**src/rtl/mux_arb_nch_vector_if.sv**
```systemverilog
// Bus bundle for mux_arb_nch_vector.
// Carries the CH_NUM producer channels (data/valid/ready), the manual select override
// and the single registered output channel (data/valid/ready/sel).
//   master : producer/consumer side (drives in_*, manual_*, out_ready)
//   slave  : the mux itself (drives in_ready, out_data, out_valid, out_sel)
interface mux_arb_nch_vector_if #(
  parameter int unsigned VECTOR_LEN = 16,
  parameter int unsigned CH_NUM     = 8
);
  localparam int unsigned SEL_W = $clog2(CH_NUM);

  logic [CH_NUM*VECTOR_LEN-1:0] in_data;
  logic [CH_NUM-1:0]            in_valid;
  logic [CH_NUM-1:0]            in_ready;
  logic                         manual_en;
  logic [SEL_W-1:0]             manual_sel;
  logic [VECTOR_LEN-1:0]        out_data;
  logic                         out_valid;
  logic                         out_ready;
  logic [SEL_W-1:0]             out_sel;

  modport master (
    output in_data, in_valid, manual_en, manual_sel, out_ready,
    input  in_ready, out_data, out_valid, out_sel
  );

  modport slave (
    input  in_data, in_valid, manual_en, manual_sel, out_ready,
    output in_ready, out_data, out_valid, out_sel
  );
endinterface

```
**src/rtl/rr_arbiter_nch.sv**
```systemverilog
// Combinational N-channel arbiter.
//   req   : per-channel request
//   ptr   : last served channel; search starts at ptr+1 and wraps (round-robin only)
//   grant : one-hot grant, or zero when nothing requests
// ARB_MODE=1 ignores ptr and gives the lowest requesting index priority.
module rr_arbiter_nch #(
  parameter int unsigned CH_NUM   = 8,
  parameter int unsigned ARB_MODE = 0,
  localparam int unsigned SEL_W   = $clog2(CH_NUM)
) (
  input  logic [CH_NUM-1:0] req,
  input  logic [SEL_W-1:0]  ptr,
  output logic [CH_NUM-1:0] grant
);

  logic [2*CH_NUM-1:0] req_dbl;
  logic [2*CH_NUM-1:0] window;
  logic [31:0]         start;
  logic                hit;

  always_comb begin
    // Fixed priority is round-robin with the pointer pinned to the top channel.
    start   = (ARB_MODE == 1) ? 32'(CH_NUM - 1) : 32'(ptr);
    req_dbl = {req, req};
    grant   = '0;
    hit     = 1'b0;
    // Positions start+1 .. start+CH_NUM of the doubled vector cover every channel once,
    // in search order, with ptr itself last.
    for (int unsigned i = 0; i < 2 * CH_NUM; i++) begin
      window[i] = (i > start) && (i <= start + CH_NUM);
    end
    for (int unsigned i = 0; i < 2 * CH_NUM; i++) begin
      if (!hit && req_dbl[i] && window[i]) begin
        hit                = 1'b1;
        grant[i % CH_NUM]  = 1'b1;
      end
    end
  end

endmodule

```
**src/rtl/mux_arb_nch_vector.sv**
```systemverilog
// CH_NUM-to-1 vector mux with valid/ready on every channel and a single registered
// output stage (1 word/cycle, 1 cycle latency).
//   clk   : rising-edge clock
//   rst_n : asynchronous active-low reset
//   bus   : slave side of mux_arb_nch_vector_if (inputs, manual override, output)
// Channel choice: manual_sel when manual_en, otherwise rr_arbiter_nch.
module mux_arb_nch_vector #(
  parameter int unsigned VECTOR_LEN = 16,
  parameter int unsigned CH_NUM     = 8,
  parameter int unsigned ARB_MODE   = 0
) (
  input logic                 clk,
  input logic                 rst_n,
  mux_arb_nch_vector_if.slave bus
);

  localparam int unsigned SEL_W = $clog2(CH_NUM);

  logic [CH_NUM-1:0]     arb_grant;
  logic [CH_NUM-1:0]     grant;
  logic [SEL_W-1:0]      grant_idx;
  logic [VECTOR_LEN-1:0] grant_data;
  logic                  load_en;
  logic                  xfer;

  logic [SEL_W-1:0]      rr_ptr_q;
  logic [SEL_W-1:0]      out_sel_q;
  logic [VECTOR_LEN-1:0] out_data_q;
  logic                  out_valid_q;

  rr_arbiter_nch #(
    .CH_NUM  (CH_NUM),
    .ARB_MODE(ARB_MODE)
  ) u_arb (
    .req  (bus.in_valid),
    .ptr  (rr_ptr_q),
    .grant(arb_grant)
  );

  always_comb begin
    grant = '0;
    if (bus.manual_en) begin
      // Out-of-range selects (non power-of-two CH_NUM) grant nothing.
      if (int'(bus.manual_sel) < int'(CH_NUM)) begin
        grant[bus.manual_sel] = bus.in_valid[bus.manual_sel];
      end
    end else begin
      grant = arb_grant;
    end
  end

  always_comb begin
    grant_idx  = '0;
    grant_data = '0;
    for (int unsigned i = 0; i < CH_NUM; i++) begin
      if (grant[i]) begin
        grant_idx  = SEL_W'(i);
        grant_data = bus.in_data[i*VECTOR_LEN +: VECTOR_LEN];
      end
    end
  end

  // No handshake is offered while reset is held.
  assign load_en      = rst_n && (!out_valid_q || bus.out_ready);
  assign xfer         = load_en && (|grant);
  assign bus.in_ready = grant & {CH_NUM{load_en}};

  always_ff @(posedge clk or negedge rst_n) begin
    if (!rst_n) begin
      out_valid_q <= 1'b0;
      out_data_q  <= '0;
      out_sel_q   <= '0;
      rr_ptr_q    <= SEL_W'(CH_NUM - 1);
    end else if (xfer) begin
      out_valid_q <= 1'b1;
      out_data_q  <= grant_data;
      out_sel_q   <= grant_idx;
      if (!bus.manual_en && (ARB_MODE == 0)) begin
        rr_ptr_q <= grant_idx;
      end
    end else if (bus.out_ready) begin
      out_valid_q <= 1'b0;
    end
  end

  assign bus.out_data  = out_data_q;
  assign bus.out_valid = out_valid_q;
  assign bus.out_sel   = out_sel_q;

endmodule

```
**src/flat_wrapper.sv**
```systemverilog
// flat-port wrapper written by rule: the top's interface ports become plain ports
module mux_arb_nch_vector_flat 
#(
  parameter int unsigned VECTOR_LEN = 16,
  parameter int unsigned CH_NUM     = 8,
  parameter int unsigned ARB_MODE   = 0
)
  (clk, rst_n, bus_in_data, bus_in_valid, bus_manual_en, bus_manual_sel, bus_out_ready, bus_in_ready, bus_out_data, bus_out_valid, bus_out_sel);
  mux_arb_nch_vector_if #(.VECTOR_LEN(VECTOR_LEN), .CH_NUM(CH_NUM)) bus_i ();
  input logic clk;
  input logic rst_n;
  input wire logic [$bits(bus_i.in_data)-1:0] bus_in_data;
  input wire logic [$bits(bus_i.in_valid)-1:0] bus_in_valid;
  input wire logic [$bits(bus_i.manual_en)-1:0] bus_manual_en;
  input wire logic [$bits(bus_i.manual_sel)-1:0] bus_manual_sel;
  input wire logic [$bits(bus_i.out_ready)-1:0] bus_out_ready;
  output wire logic [$bits(bus_i.in_ready)-1:0] bus_in_ready;
  output wire logic [$bits(bus_i.out_data)-1:0] bus_out_data;
  output wire logic [$bits(bus_i.out_valid)-1:0] bus_out_valid;
  output wire logic [$bits(bus_i.out_sel)-1:0] bus_out_sel;
  assign bus_i.in_data = bus_in_data;
  assign bus_i.in_valid = bus_in_valid;
  assign bus_i.manual_en = bus_manual_en;
  assign bus_i.manual_sel = bus_manual_sel;
  assign bus_i.out_ready = bus_out_ready;
  assign bus_in_ready = bus_i.in_ready;
  assign bus_out_data = bus_i.out_data;
  assign bus_out_valid = bus_i.out_valid;
  assign bus_out_sel = bus_i.out_sel;
  mux_arb_nch_vector #(.VECTOR_LEN(VECTOR_LEN), .CH_NUM(CH_NUM), .ARB_MODE(ARB_MODE)) u_core (.clk(clk), .rst_n(rst_n), .bus(bus_i));
endmodule
```
**config.mk**
```make
export PLATFORM = asap7
export DESIGN_NAME = mux_arb_nch_vector_flat
export DESIGN_NICKNAME = d
export VERILOG_FILES = /design/src/rtl/mux_arb_nch_vector_if.sv /design/src/rtl/rr_arbiter_nch.sv /design/src/rtl/mux_arb_nch_vector.sv /design/src/flat_wrapper.sv
export SDC_FILE = /design/constraint.sdc
export NUM_CORES = 1
export LEC_CHECK = 0
export CAP_MARGIN = 10
export CORE_ASPECT_RATIO = 0.7
export CORE_MARGIN = 1.2
export CORE_UTILIZATION = 65
export CORNER = BC
export DETAILED_ROUTE_END_ITERATION = 6
export DONT_BUFFER_PORTS = 1
export PLACE_DENSITY = 0.89
export SLEW_MARGIN = 20
export SYNTH_ARGS = -nofsm -noshare
export SYNTH_HDL_FRONTEND = slang
export SYNTH_SLANG_ARGS = --single-unit
```
**constraint.sdc**
```tcl
# times in ps, capacitances in fF
create_clock -name clk -period 440 [get_ports clk]
set_input_delay 66 -clock clk [delete_from_list [all_inputs] [get_ports clk]]
set_output_delay 66 -clock clk [all_outputs]
set_load 5 [all_outputs]
```
# Word-level counts from Yosys, hierarchy flattened
# Cells that the tools add are included.
dict set report word_totals {
  register_bits 23
  inputBits 143
  out_inout_bits 28
  elab_cells 140
}
dict set report op_classes {
  add_sub_neg 1
  n_lt_le_gt_ge 24
  muxes 50
  bitwise_logic 3
  reduce_logical 58
}
# operator n
set op_table {}
lappend op_table {{$le 4x32->1 const A} 7}
lappend op_table {{$le 3x32->1 const A} 4}
lappend op_table {{$mux 16} 8}
lappend op_table {{$le 2x32->1 const A} 2}
lappend op_table {{$logic_and 1x1->1} 39}
lappend op_table {{$mux 1} 33}
lappend op_table {{$le 1x32->1 const A} 1}
lappend op_table {{$and 8x8->8} 2}
lappend op_table {{$logic_not 1->1} 15}
lappend op_table {{$gt 3x3->1 const A} 4}
lappend op_table {{$mux 3} 4}
lappend op_table {{$mux 8} 1}
lappend op_table {{$reduce_or 8->1} 1}
lappend op_table {{$gt 2x3->1 const A} 2}
lappend op_table {{$add 3x4->5 const B} 1}
lappend op_table {{$le 4x5->1 const A} 1}
lappend op_table {{$lt 3x4->1 const B} 1}
lappend op_table {{$mux 2} 2}
lappend op_table {{$bmux 1 s3} 1}
lappend op_table {{$demux 1 s3} 1}
lappend op_table {{$ge 3x1->1 const B} 1}
lappend op_table {{$gt 1x3->1 const A} 1}
lappend op_table {{$reduce_and 2->1} 1}
lappend op_table {{$reduce_bool 2->1} 1}
lappend op_table {{2 further kinds} 2}

# Logic depth before layout (Yosys ltp)
# Gate-level depths: netlist of run 1.
dict set report depth {
  word_depth 70
  ltp_mapped 11
  depth_no_buf 8
}

# Cells and area by module
# A second synthesis of run 1 with hierarchy kept.
dict set report unflattened {
  cells_unflattened 320
  area_unflattened_um2 39.104
}
# mod instances cells_per_inst area_each_um2 seq_area_each_um2
set modules_own_cells {}
lappend modules_own_cells {mux_arb_nch_vector 1 268 34.365 8.719}
lappend modules_own_cells {rr_arbiter_nch 1 52 4.738 0.000}

# Least setup slack after synthesis of run 1
# OpenSTA, ideal clock, no wires.
dict set report synth_path {
  path_kind {input -> output}
  from {input bus_in_valid[3]}
  to {output bus_in_ready[7]}
  arrival_ps 237.7
  required_ps 374.0
  slack_ps 136.3
  cell_stages 8
  n_path_buf 3
  cell_sequence {BUFx3 > OA211x2 > AOI211x1 > AND4x1 > OR3x1 > BUFx2 > BUFx2 > AND2x2}
}
dict set report synth_via {
  elab_chain_cells 53
  elab_cells_between_ends 57
  classes_between {17 x mux; 2 x bitwise; 38 x reduce/logical}
}
# element line_no
set synth_lines {}
lappend synth_lines {{start: declaration} flat_wrapper.sv:13} ;# input wire logic [$bits(bus_i.in_valid)-1:0] bus_in_valid;
lappend synth_lines {{$logic_and 1x1->1 (2 in series)} rr_arbiter_nch.sv:33} ;# if (!hit && req_dbl[i] && window[i]) begin
lappend synth_lines {{$mux 1} rr_arbiter_nch.sv:33}
lappend synth_lines {{$logic_not 1->1} rr_arbiter_nch.sv:33}
lappend synth_lines {{$logic_and 1x1->1 (2 in series)} rr_arbiter_nch.sv:33}
lappend synth_lines {{$mux 1} rr_arbiter_nch.sv:33}
lappend synth_lines {{$logic_not 1->1} rr_arbiter_nch.sv:33}
lappend synth_lines {{$logic_and 1x1->1 (2 in series)} rr_arbiter_nch.sv:33}
lappend synth_lines {{$mux 1} rr_arbiter_nch.sv:33}
lappend synth_lines {{(+32 left out)} -}
lappend synth_lines {{$logic_not 1->1} rr_arbiter_nch.sv:33}
lappend synth_lines {{$logic_and 1x1->1 (2 in series)} rr_arbiter_nch.sv:33}
lappend synth_lines {{$mux 1} rr_arbiter_nch.sv:33}
lappend synth_lines {{$logic_not 1->1} rr_arbiter_nch.sv:33}
lappend synth_lines {{$logic_and 1x1->1 (2 in series)} rr_arbiter_nch.sv:33}
lappend synth_lines {{$mux 1} rr_arbiter_nch.sv:33}
lappend synth_lines {{$mux 8 *} mux_arb_nch_vector.sv:42} ;# if (bus.manual_en) begin
lappend synth_lines {{$and 8x8->8 *} mux_arb_nch_vector.sv:66} ;# assign bus.in_ready = grant & {CH_NUM{load_en}};
lappend synth_lines {{end: declaration} flat_wrapper.sv:17} ;# output wire logic [$bits(bus_i.in_ready)-1:0] bus_in_ready;
# Every way passes the cells marked *; elsewhere a longest branch is shown, timed or not. The select of a mux whose other input is x is not followed.

# Final worst setup path of run 1
dict set report layout_path {
  from {register u_core.rr_ptr_q[2]}
  to {output bus_in_ready[6]}
}
dict set report layout_via {
  elab_chain_cells 59
  elab_cells_between_ends 86
  classes_between {1 x add/sub; 21 x order compare; 16 x mux; 1 x bitwise; 47 x reduce/logical}
}
# element line_no
set layout_lines {}
lappend layout_lines {{start: declaration} mux_arb_nch_vector.sv:26} ;# logic [SEL_W-1:0] rr_ptr_q;
lappend layout_lines {{start signal: assignment} mux_arb_nch_vector.sv:73} ;# rr_ptr_q <= SEL_W'(CH_NUM - 1);
lappend layout_lines {{start signal: assignment} mux_arb_nch_vector.sv:79} ;# rr_ptr_q <= grant_idx;
lappend layout_lines {{$add 3x4->5} rr_arbiter_nch.sv:30} ;# window[i] = (i > start) && (i <= start + CH_NUM);
lappend layout_lines {{$le 1x32->1} rr_arbiter_nch.sv:30}
lappend layout_lines {{$logic_and 1x1->1} rr_arbiter_nch.sv:30}
lappend layout_lines {{$logic_and 1x1->1} rr_arbiter_nch.sv:33}
lappend layout_lines {{$mux 1} rr_arbiter_nch.sv:33}
lappend layout_lines {{$logic_not 1->1} rr_arbiter_nch.sv:33}
lappend layout_lines {{$logic_and 1x1->1 (2 in series)} rr_arbiter_nch.sv:33}
lappend layout_lines {{$mux 1} rr_arbiter_nch.sv:33}
lappend layout_lines {{(+40 left out)} -}
lappend layout_lines {{$logic_not 1->1} rr_arbiter_nch.sv:33}
lappend layout_lines {{$logic_and 1x1->1 (2 in series)} rr_arbiter_nch.sv:33}
lappend layout_lines {{$mux 1} rr_arbiter_nch.sv:33}
lappend layout_lines {{$logic_not 1->1} rr_arbiter_nch.sv:33}
lappend layout_lines {{$logic_and 1x1->1 (2 in series)} rr_arbiter_nch.sv:33}
lappend layout_lines {{$mux 1 *} rr_arbiter_nch.sv:33}
lappend layout_lines {{$mux 8 *} mux_arb_nch_vector.sv:42}
lappend layout_lines {{$and 8x8->8 *} mux_arb_nch_vector.sv:66}
# Every way passes the cells marked *; elsewhere a longest branch is shown, timed or not.

==> results of run 1 <==
## metal layers
layer | track usage [%] | up-vias | part of all wire, %
M7 | 0 | - | 0
M6 | 0 | 0 | 0
M5 | 5.37 | 0 | 8.7
M4 | 9.43 | 88 | 26
M3 | 19.5 | 405 | 37
M2 | 27.2 | 1496 | 28
M1 | - | 1064 | -
## flip-flops by register name, indices dropped and copies added (netlist names)
register,flops
u_core.bus.out_valid,1
u_core.rr_ptr_q,3
u_core.bus.out_sel,3
u_core.bus.out_data,16
## cells in the final DEF (no fill, tap or decap), drive strengths merged, types with 8 or more instances in the layout
master     Yosys  layout
INV           32      32
AO222         32      32
AND2          32      32
NAND2         25      25
DFFASRHQN     23      23
TIEHI          1      23
OR3           23      23
AO221         17      17
AND4          12      12
OA21          10      10
AO21           8       8
## area by class of cell
cell class	instances	area [um^2]
sequential	23	8.72
tap	44	1.28
timing repair buffer	2	0.175
tie	23	1.01
clock buffer	4	0.452
inverter	32	1.40
multi-input combinational	199	23.3
fill	266	16.3
## worst min-delay path by stage
stage / from / to / slack (ps) / cells after the start
global placement: u_core.bus.out_valid / u_core.bus.out_valid / 40 / 1
detailed placement: u_core.bus.out_valid / u_core.bus.out_valid / 40 / 1
finish: rst_n / u_core.bus.out_valid / 8 / 0
global route: rst_n / u_core.bus.out_valid / 6 / 0
floorplan: u_core.bus.out_valid / u_core.bus.out_valid / 39 / 1
CTS: rst_n / u_core.rr_ptr_q[1] / 8 / 0
## power breakdown
part	internal (mW)	total [mW]	switching, mW	leakage [nW]
Clock	0.0247	0.0487	0.0240	0.359
Combinational	0.190	0.406	0.216	18.3
Sequential	0.144	0.192	0.0480	2.78
Total	0.359	0.648	0.288	21.5
## cell families after synthesis
kind of cell / Yosys count
AOI/OAI and AO/OA: 83
buffers and inverters: 57
DFF: 23
other: 1
and+or+nand+nor: 116
==> run metrics, run 1 <==
WL/cell around 3.2 um; Setup crit start u_core.rr_ptr_q[2]; Core Area ~53 um^2; H-tree levels 1; Power Density 17800 nW/um^2; finished layout cell area about 36 um^2; Synth Warn # 1; # setup viols final 0; leakage power total between 20 and 25 nW; final core occ 69.0%; Mean Syn Cell Area about 0.13 um^2; final antenna-violating net count 0; FP Rows 22; setup ws final between 70 and 80 ps; Compound-Gate Fraction of Synth Area between 30% and 40%; final worst path period share ~83%; CTS resizes 0; postcts setup bufs 0; area growth from synthesis to layout 0.361%; max-cap viol count 0; Fin Clk Skew around 3.2 ps; Port-buffer cells 0; Yosys top cell by area DFFASRHQNx1; via density per instance about 9.3; Setup CP Type register to output pin; Max Slew Vio Count 0; pin count of the biggest net entering global routing 43; post-synthesis sequential area ratio about 24%; hold buffers post-CTS 0; CTS Buffer Depth 2; Adder-Cell Fraction of Synth Area 0%; ys async rst share between 90% and 100%; Worst setup endpoint bus_in_ready[6]; Detailed Place HPWL 894 um; CTS Buf Count 3; drt drc 0; register bit total from synthesis 23; slowest stage delay, CP 70 ps; Top delay family on crit path compound AO/OA/AOI/OAI gates; R2R Setup Slk ~80 ps; CP required between 300 and 400 ps; Min Clock Period, post-route around 360 ps; Top FF cell, synth DFFASRHQNx1; Finished Layout Cells 327; simple-gate share of the synthesized area about 31%; total track usage 12.3%; CP max stage cell DFFASRHQNx1; layout cell share with drive strength beyond 1 between 30% and 40%; Initial Util between 60% and 70%; M2 Wirelength 291 um; routed vias a little over 3000; gpl congestion roughly 0.56; M4 routed WL about 270 um; Die H around 8.6 um; Worst Reg-to-Reg Cells 8; number of DRC markers in iteration 0 between 80 and 90; area post-placement ~36 um^2; Synth area leaders DFFASRHQNx1, AO222x2, AO221x1; mapped cell area 36.2 um^2; peak supply drop 0.00767 V; drt first pass iters 4; total die area approximately 98 um^2; final net count between 400 and 500; Fin Setup TNS 0 ps; worst-skew pair later-pin latency 36 ps; worst hold slack roughly 8.4 ps; status finished, final reports clean; xor/xnor share of the synthesized area 0%; Cells after DPL between 300 and 400; Synth cell types 35; WP buf/inv 0; slew at the pin with the worst max-slew slack between 100 and 150 ps; relative slew slack ~54%; Clock transition at path regs around 29 ps; Post-Syn Instances 280; list of most frequent post-synthesis cells AO222x2, INVx1, NAND2x1; Hold/Removal Path Class input port to asynchronous set/reset pin; grt total ovfl 0; critical path arrival a little under 300 ps; dominant combinational cell family by area after synthesis compound AO/OA/AOI/OAI gates; CTS root buffer BUFx2; crit-path cells AO21x2 > AOI21x1 > AND5x1 > OA21x2 > AO21x1 > AND2x2; Final Hold Viols 0; die width approximately 11 um; WL M3 392 um; crit path max fanout 18; critical path depth 6; CTS tree built; # diodes 0; FMAX around 2.8 GHz; RSZ-0062 raised after global routing no; top cell type's share of synthesized area ~24%; total power approximately 0.65 mW; CP Capture Type output pin; I/O pin total approximately 170; Total Routed Length roughly 1000 um; Post-Place Setup Slack ~95 ps; Setup crit start kind register; reg2reg end u_core.bus.out_data[4]; reg2reg start u_core.rr_ptr_q[2]; vias in the first global route about 2800; first-pass GRT wire length ~1500 um; Sink Count 23
(Power assumes the default switching activity.)
==> run 2, diff against run 1 <==
--- a/config.mk
+++ b/config.mk
@@ -8,11 +8,11 @@
 export CAP_MARGIN = 10
 export CORE_ASPECT_RATIO = 0.7
 export CORE_MARGIN = 1.2
-export CORE_UTILIZATION = 65
+export CORE_UTILIZATION = 58
 export CORNER = BC
 export DETAILED_ROUTE_END_ITERATION = 6
 export DONT_BUFFER_PORTS = 1
-export PLACE_DENSITY = 0.89
+export PLACE_DENSITY = 0.84
 export SLEW_MARGIN = 20
 export SYNTH_ARGS = -nofsm -noshare
 export SYNTH_HDL_FRONTEND = slang
==> constraint.sdc (replaced) <==
# times in ps, capacitances in fF
create_clock -name clk -period 300 [get_ports clk]
set_input_delay 45 -clock clk [delete_from_list [all_inputs] [get_ports clk]]
set_output_delay 45 -clock clk [all_outputs]
set_load 5 [all_outputs]
==> run 2 against run 1 <==
The run now ends with negative setup slack unresolved. Worst setup slack got worse by 79 ps. Sequential power increased by 38%. Combinational power rose by 70%. Routed wire length increased by 6.4%. First-iteration DRC count rose by 17%. Non-clock buffer count increased by 29. Global-route usage fell by 0.34 points. Hold slack improved by 2.4 ps. Via count is 6.3% higher. Clock skew fell by 0.33 ps. Critical endpoint is now bus_in_ready[2]. Largest cell class unchanged. Highest routed layer unchanged.
==> run metrics, run 2 (same netlist as run 1, synthesis figures left out) <==
Fin Clk Skew a little under 3 ps; slew at the pin with the worst max-slew slack ~80 ps; Detailed Place HPWL roughly 890 um; final antenna-violating net count 0; final net count 456; Finished Layout Cells around 360; Cells after DPL 332; Final Hold Viols 0; relative slew slack 75.0%; Power Density around 26000 nW/um^2; area growth from synthesis to layout 9.51%; CP required ~260 ps; Die H 9.01 um; CTS root buffer BUFx2; peak supply drop about 0.012 V; Top delay family on crit path simple AND/OR/NAND/NOR gates; most frequent cells in the layout INVx1, AO222x2, NAND2x1; FMAX ~3.3 GHz; pin count of the biggest net entering global routing 24; critical path arrival 257 ps; leakage power total roughly 25 nW; M2 Wirelength ~340 um; first-pass GRT wire length 1590 um; CTS tree built; area of the multi-input gates around 24 um^2; Total Routed Length roughly 1100 um; area post-placement 36.7 um^2; total track usage 11.9%; Max Slew Vio Count 0; status finished with violations; # setup viols final 3; Initial Util a little over 60%; number of DRC markers in iteration 0 just over 100; Port-buffer cells 0; WP buf/inv 2; gpl congestion 0.570; failing checks negative setup slack; drt drc 0; worst-skew pair later-pin latency ~36 ps; Hold/Removal Path Class input port to register; CP Capture Type output pin; die width ~12 um; CTS Buffer Depth 2; Setup crit start kind register; layout cell share with drive strength beyond 1 a little under 40%; Post-Place Setup Slack 8.71 ps; Core Area a little under 60 um^2; Min Clock Period, post-route between 300 and 400 ps; Sink Count 23; CP max stage cell DFFASRHQNx1; RSZ-0062 raised after global routing yes; grt total ovfl 0; crit path max fanout 18; Clock transition at path regs between 20 and 30 ps; via density per instance 9.06; vias in the first global route ~3000; M4 routed WL 236 um; I/O pin total around 170; crit-path cells BUFx3 > OA211x2 > AOI211x1 > AND4x2 > OR3x1 > BUFx6f > AND2x4; WL M3 between 400 and 500 um; setup ws final -2.49 ps; slowest stage delay, CP around 57 ps; total die area approximately 110 um^2; Storage cell area around 8.7 um^2; finished layout cell area between 30 and 40 um^2; final worst path period share 101%; Largest register FFs 16; max-cap viol count 0; drt first pass iters 4; worst hold slack 10.8 ps; CTS Buf Count 3; WL/cell 3.12 um; H-tree levels 1; routed vias between 3000 and 4000; Setup CP Type register to output pin; # diodes 0; filler cell count 302; FP Rows 23
run 2: cell count changes in the layout (fill, tap and decap cells not counted), sizes merged:
cell,change
BUF,+29
run 2: metrics by stage:
step / setup TNS [ps] / utilization [%] / power [mW]
after floorplan: 0 / - / 0.875
after global placement: 0 / 62.8 / 0.890
after detailed placement: 0 / 62.8 / 0.896
after CTS: 0 / 66.1 / 1.01
after global routing: -40.7 / 67.9 / 1.06
final: -3.88 / 67.9 / 1.03
run 2: power by group:
part,switching [mW],internal (mW)
Combinational,0.360,0.331
Sequential,0.0536,0.212
Clock,0.0358,0.0362
Total,0.450,0.579
run 2: what timing repair did:
action,CTS,global route
hold buffers,2,0
setup buffers,10,10
setup endpoints to repair,8,6
resized for setup,11,7
hold endpoints to repair,24,0
pin swaps,4,3
run 2: routing by layer:
layer  share of wire [%]  track usage [%]  vias up
M2                    31             27.0     1594
M7                     0                0        -
M3                    36             19.2      431
M4                    21             7.37       98
M6                     0                0        0
M1                     -                -     1122
M5                    12             5.99        0
run 2: worst paths after layout:
check	cells past startpoint	end	slack [ps]	from
worst max-delay path	7	bus_in_ready[2]	-2	u_core.rr_ptr_q[2]
worst max register to register	11	u_core.rr_ptr_q[0]	0.3	u_core.rr_ptr_q[2]
min in group asynchronous	1	u_core.bus.out_data[5]	12	rst_n
worst min register to register	1	u_core.bus.out_valid	42	u_core.bus.out_valid
worst min-delay path	2	u_core.bus.out_valid	11	bus_out_ready
max in group asynchronous	1	u_core.rr_ptr_q[0]	242	rst_n
run 2: worst reg2reg max path, stage by stage, from the launching register on:
cell	delay (ps)
DFFASRHQNx1	57
BUFx3	19
AND2x2	17
AOI211x1	29
AND5x1	31
OR3x2	26
BUFx3	15
NOR3x1	14
AO31x2	22
BUFx6f	20
OR2x2	25
OA21x2	16
run 2: final cells by class:
class	count	area share (%)
clock buffer	4	1.14
inverter	32	3.53
multi-input combinational	199	59.7
sequential	23	22.0
tap	46	3.38
tie	23	2.54
timing repair buffer	31	7.65
==> run 3, diff against run 2 <==
--- a/config.mk
+++ b/config.mk
@@ -7,7 +7,7 @@
 export LEC_CHECK = 0
 export CAP_MARGIN = 10
 export CORE_ASPECT_RATIO = 0.7
-export CORE_MARGIN = 1.2
+export CORE_MARGIN = 2
 export CORE_UTILIZATION = 58
 export CORNER = BC
 export DETAILED_ROUTE_END_ITERATION = 6
==> run 3 against run 2 <==
The run now ends clean. Critical path depth unchanged. Critical endpoint is now bus_in_ready[7]. Hold slack improved by 1.7 ps. Sequential power decreased by 2%. Register-to-register slack improved by 21 ps. Highest routed layer unchanged. Clock power decreased by 29%. Largest cell class unchanged. Sequential share of layout area increased by 0.73 points.
==> run metrics, run 3 (same netlist as run 1, synthesis figures left out) <==
setup ws final about 6.7 ps; Worst Reg-to-Reg Cells 10; WL/cell 3.55 um; die width about 13 um; reg2reg end u_core.bus.out_data[7]; CTS Buf Count 3; total power about 1 mW; Final Hold Viols 0; grt total ovfl 0; Finished Layout Cells around 350; via density per instance between 9 and 10; Hold/Removal Path Class input port to register; layout cell share with drive strength beyond 1 a little over a third; pin count of the biggest net entering global routing 24; number of DRC markers in iteration 0 108; total track usage 9.85%; Die H 10.6 um; Max Slew Vio Count 0; vias in the first global route about 2900; Total Routed Length approximately 1200 um; CP Capture Type output pin; worst hold slack around 13 ps; Core Area between 50 and 60 um^2; first-pass GRT wire length between 1500 and 2000 um; final net count 444; CP required 255 ps; Initial Util approximately 62%; area post-placement between 30 and 40 um^2; finished layout cell area between 30 and 40 um^2; Min Clock Period, post-route 293 ps; drt first pass iters 4; Fin Clk Skew between 3 and 4 ps; Detailed Place HPWL about 1000 um; critical path arrival ~250 ps; Cells after DPL about 330; Post-Place Setup Slack between 10 and 15 ps; I/O pin total between 150 and 200; Clock transition at path regs 27 ps; worst-skew pair later-pin latency ~35 ps; peak supply drop about 0.013 V; Setup crit start kind register; final core occ 66.1%; Port-buffer cells 0; Largest register FFs 16; gpl congestion just under 0.6; slew at the pin with the worst max-slew slack between 70 and 80 ps; filler cell count approximately 290; Fin Setup TNS 0 ps; drt drc 0; FP Rows 23; total die area 143 um^2; CTS root buffer BUFx2; # setup viols final 0; leakage power total about 23 nW; CTS tree built; worst hold start bus_out_ready; Sink Count 23; R2R Setup Slk roughly 21 ps; Min-Delay Endpoint u_core.bus.out_valid; Setup CP Type register to output pin; final antenna-violating net count 0; area growth from synthesis to layout 6.00%; # diodes 0; CTS Buffer Depth 2; Hold Crit Depth 2; max-cap viol count 0; FMAX around 3.4 GHz; H-tree levels 1; Power Density ~26000 nW/um^2; crit path max fanout 19; reg2reg start u_core.rr_ptr_q[1]; final worst path period share between 90% and 100%; most frequent cells in the layout INVx1, AO222x2, NAND2x1; status finished, final reports clean; routed vias about 3200; relative slew slack 75.8%
[run 3: cell types whose count changed in the layout (fill, tap and decap cells not counted), sizes merged]
cell	before	now
BUF	35	23
[run 3: how the worst max path moves through the flow]
stage	cells past startpoint	slack, ps	endpoint	startpoint
6_report	7	7	bus_in_ready[7]	u_core.rr_ptr_q[2]
5_1_grt	7	-1	bus_in_ready[2]	u_core.rr_ptr_q[1]
4_1_cts	8	0.2	bus_in_ready[6]	u_core.rr_ptr_q[1]
3_5_place_dp	9	11	u_core.bus.out_data[14]	u_core.rr_ptr_q[2]
3_3_place_gp	9	14	u_core.bus.out_data[7]	u_core.rr_ptr_q[2]
2_1_floorplan	8	29	bus_in_ready[6]	u_core.rr_ptr_q[2]
[run 3: where the power goes]
part	internal [mW]	total [mW]	switching, mW
logic	0.314	0.674	0.359
clock network	0.0179	0.0508	0.0329
registers	0.212	0.259	0.0477
total	0.544	0.984	0.440
[run 3: critical path, stage by stage (launching register included)]
cell         delay [ps]
DFFASRHQNx1          46
BUFx6f               18
OA211x2              30
AOI211x1             26
AND4x1               25
OR3x1                17
BUFx4f               23
AND2x4               22
[run 3: repair_timing]
action,CTS,global route
endpoints found under the setup margin,8,7
setup buffers,6,0
gates cloned,0,0
pin swaps,1,3
gates resized for setup,0,13
hold buffers,1,1
hold endpoints to repair,23,1
[run 3: final cells by class]
| class | count | area [um^2] | share of cell area [%] |
|---|---|---|---|
| Tie cell | 23 | 1.01 | 2.62 |
| Multi-Input combinational cell | 199 | 23.6 | 61.6 |
| Inverter | 32 | 1.40 | 3.65 |
| Timing Repair Buffer | 19 | 1.95 | 5.09 |
| Tap cell | 46 | 1.34 | 3.50 |
| Clock buffer | 4 | 0.292 | 0.760 |
| Sequential cell | 23 | 8.72 | 22.7 |
[run 3: layer usage]
metal  vias to the layer above  wire length (um)  GRT usage [%]
M1                        1098                 -              -
M2                        1568               360           20.6
M3                         433               402           13.5
M4                         110               305           9.27
M5                           0               162           6.44
M6                           0                 0              0
M7                           -                 0              0
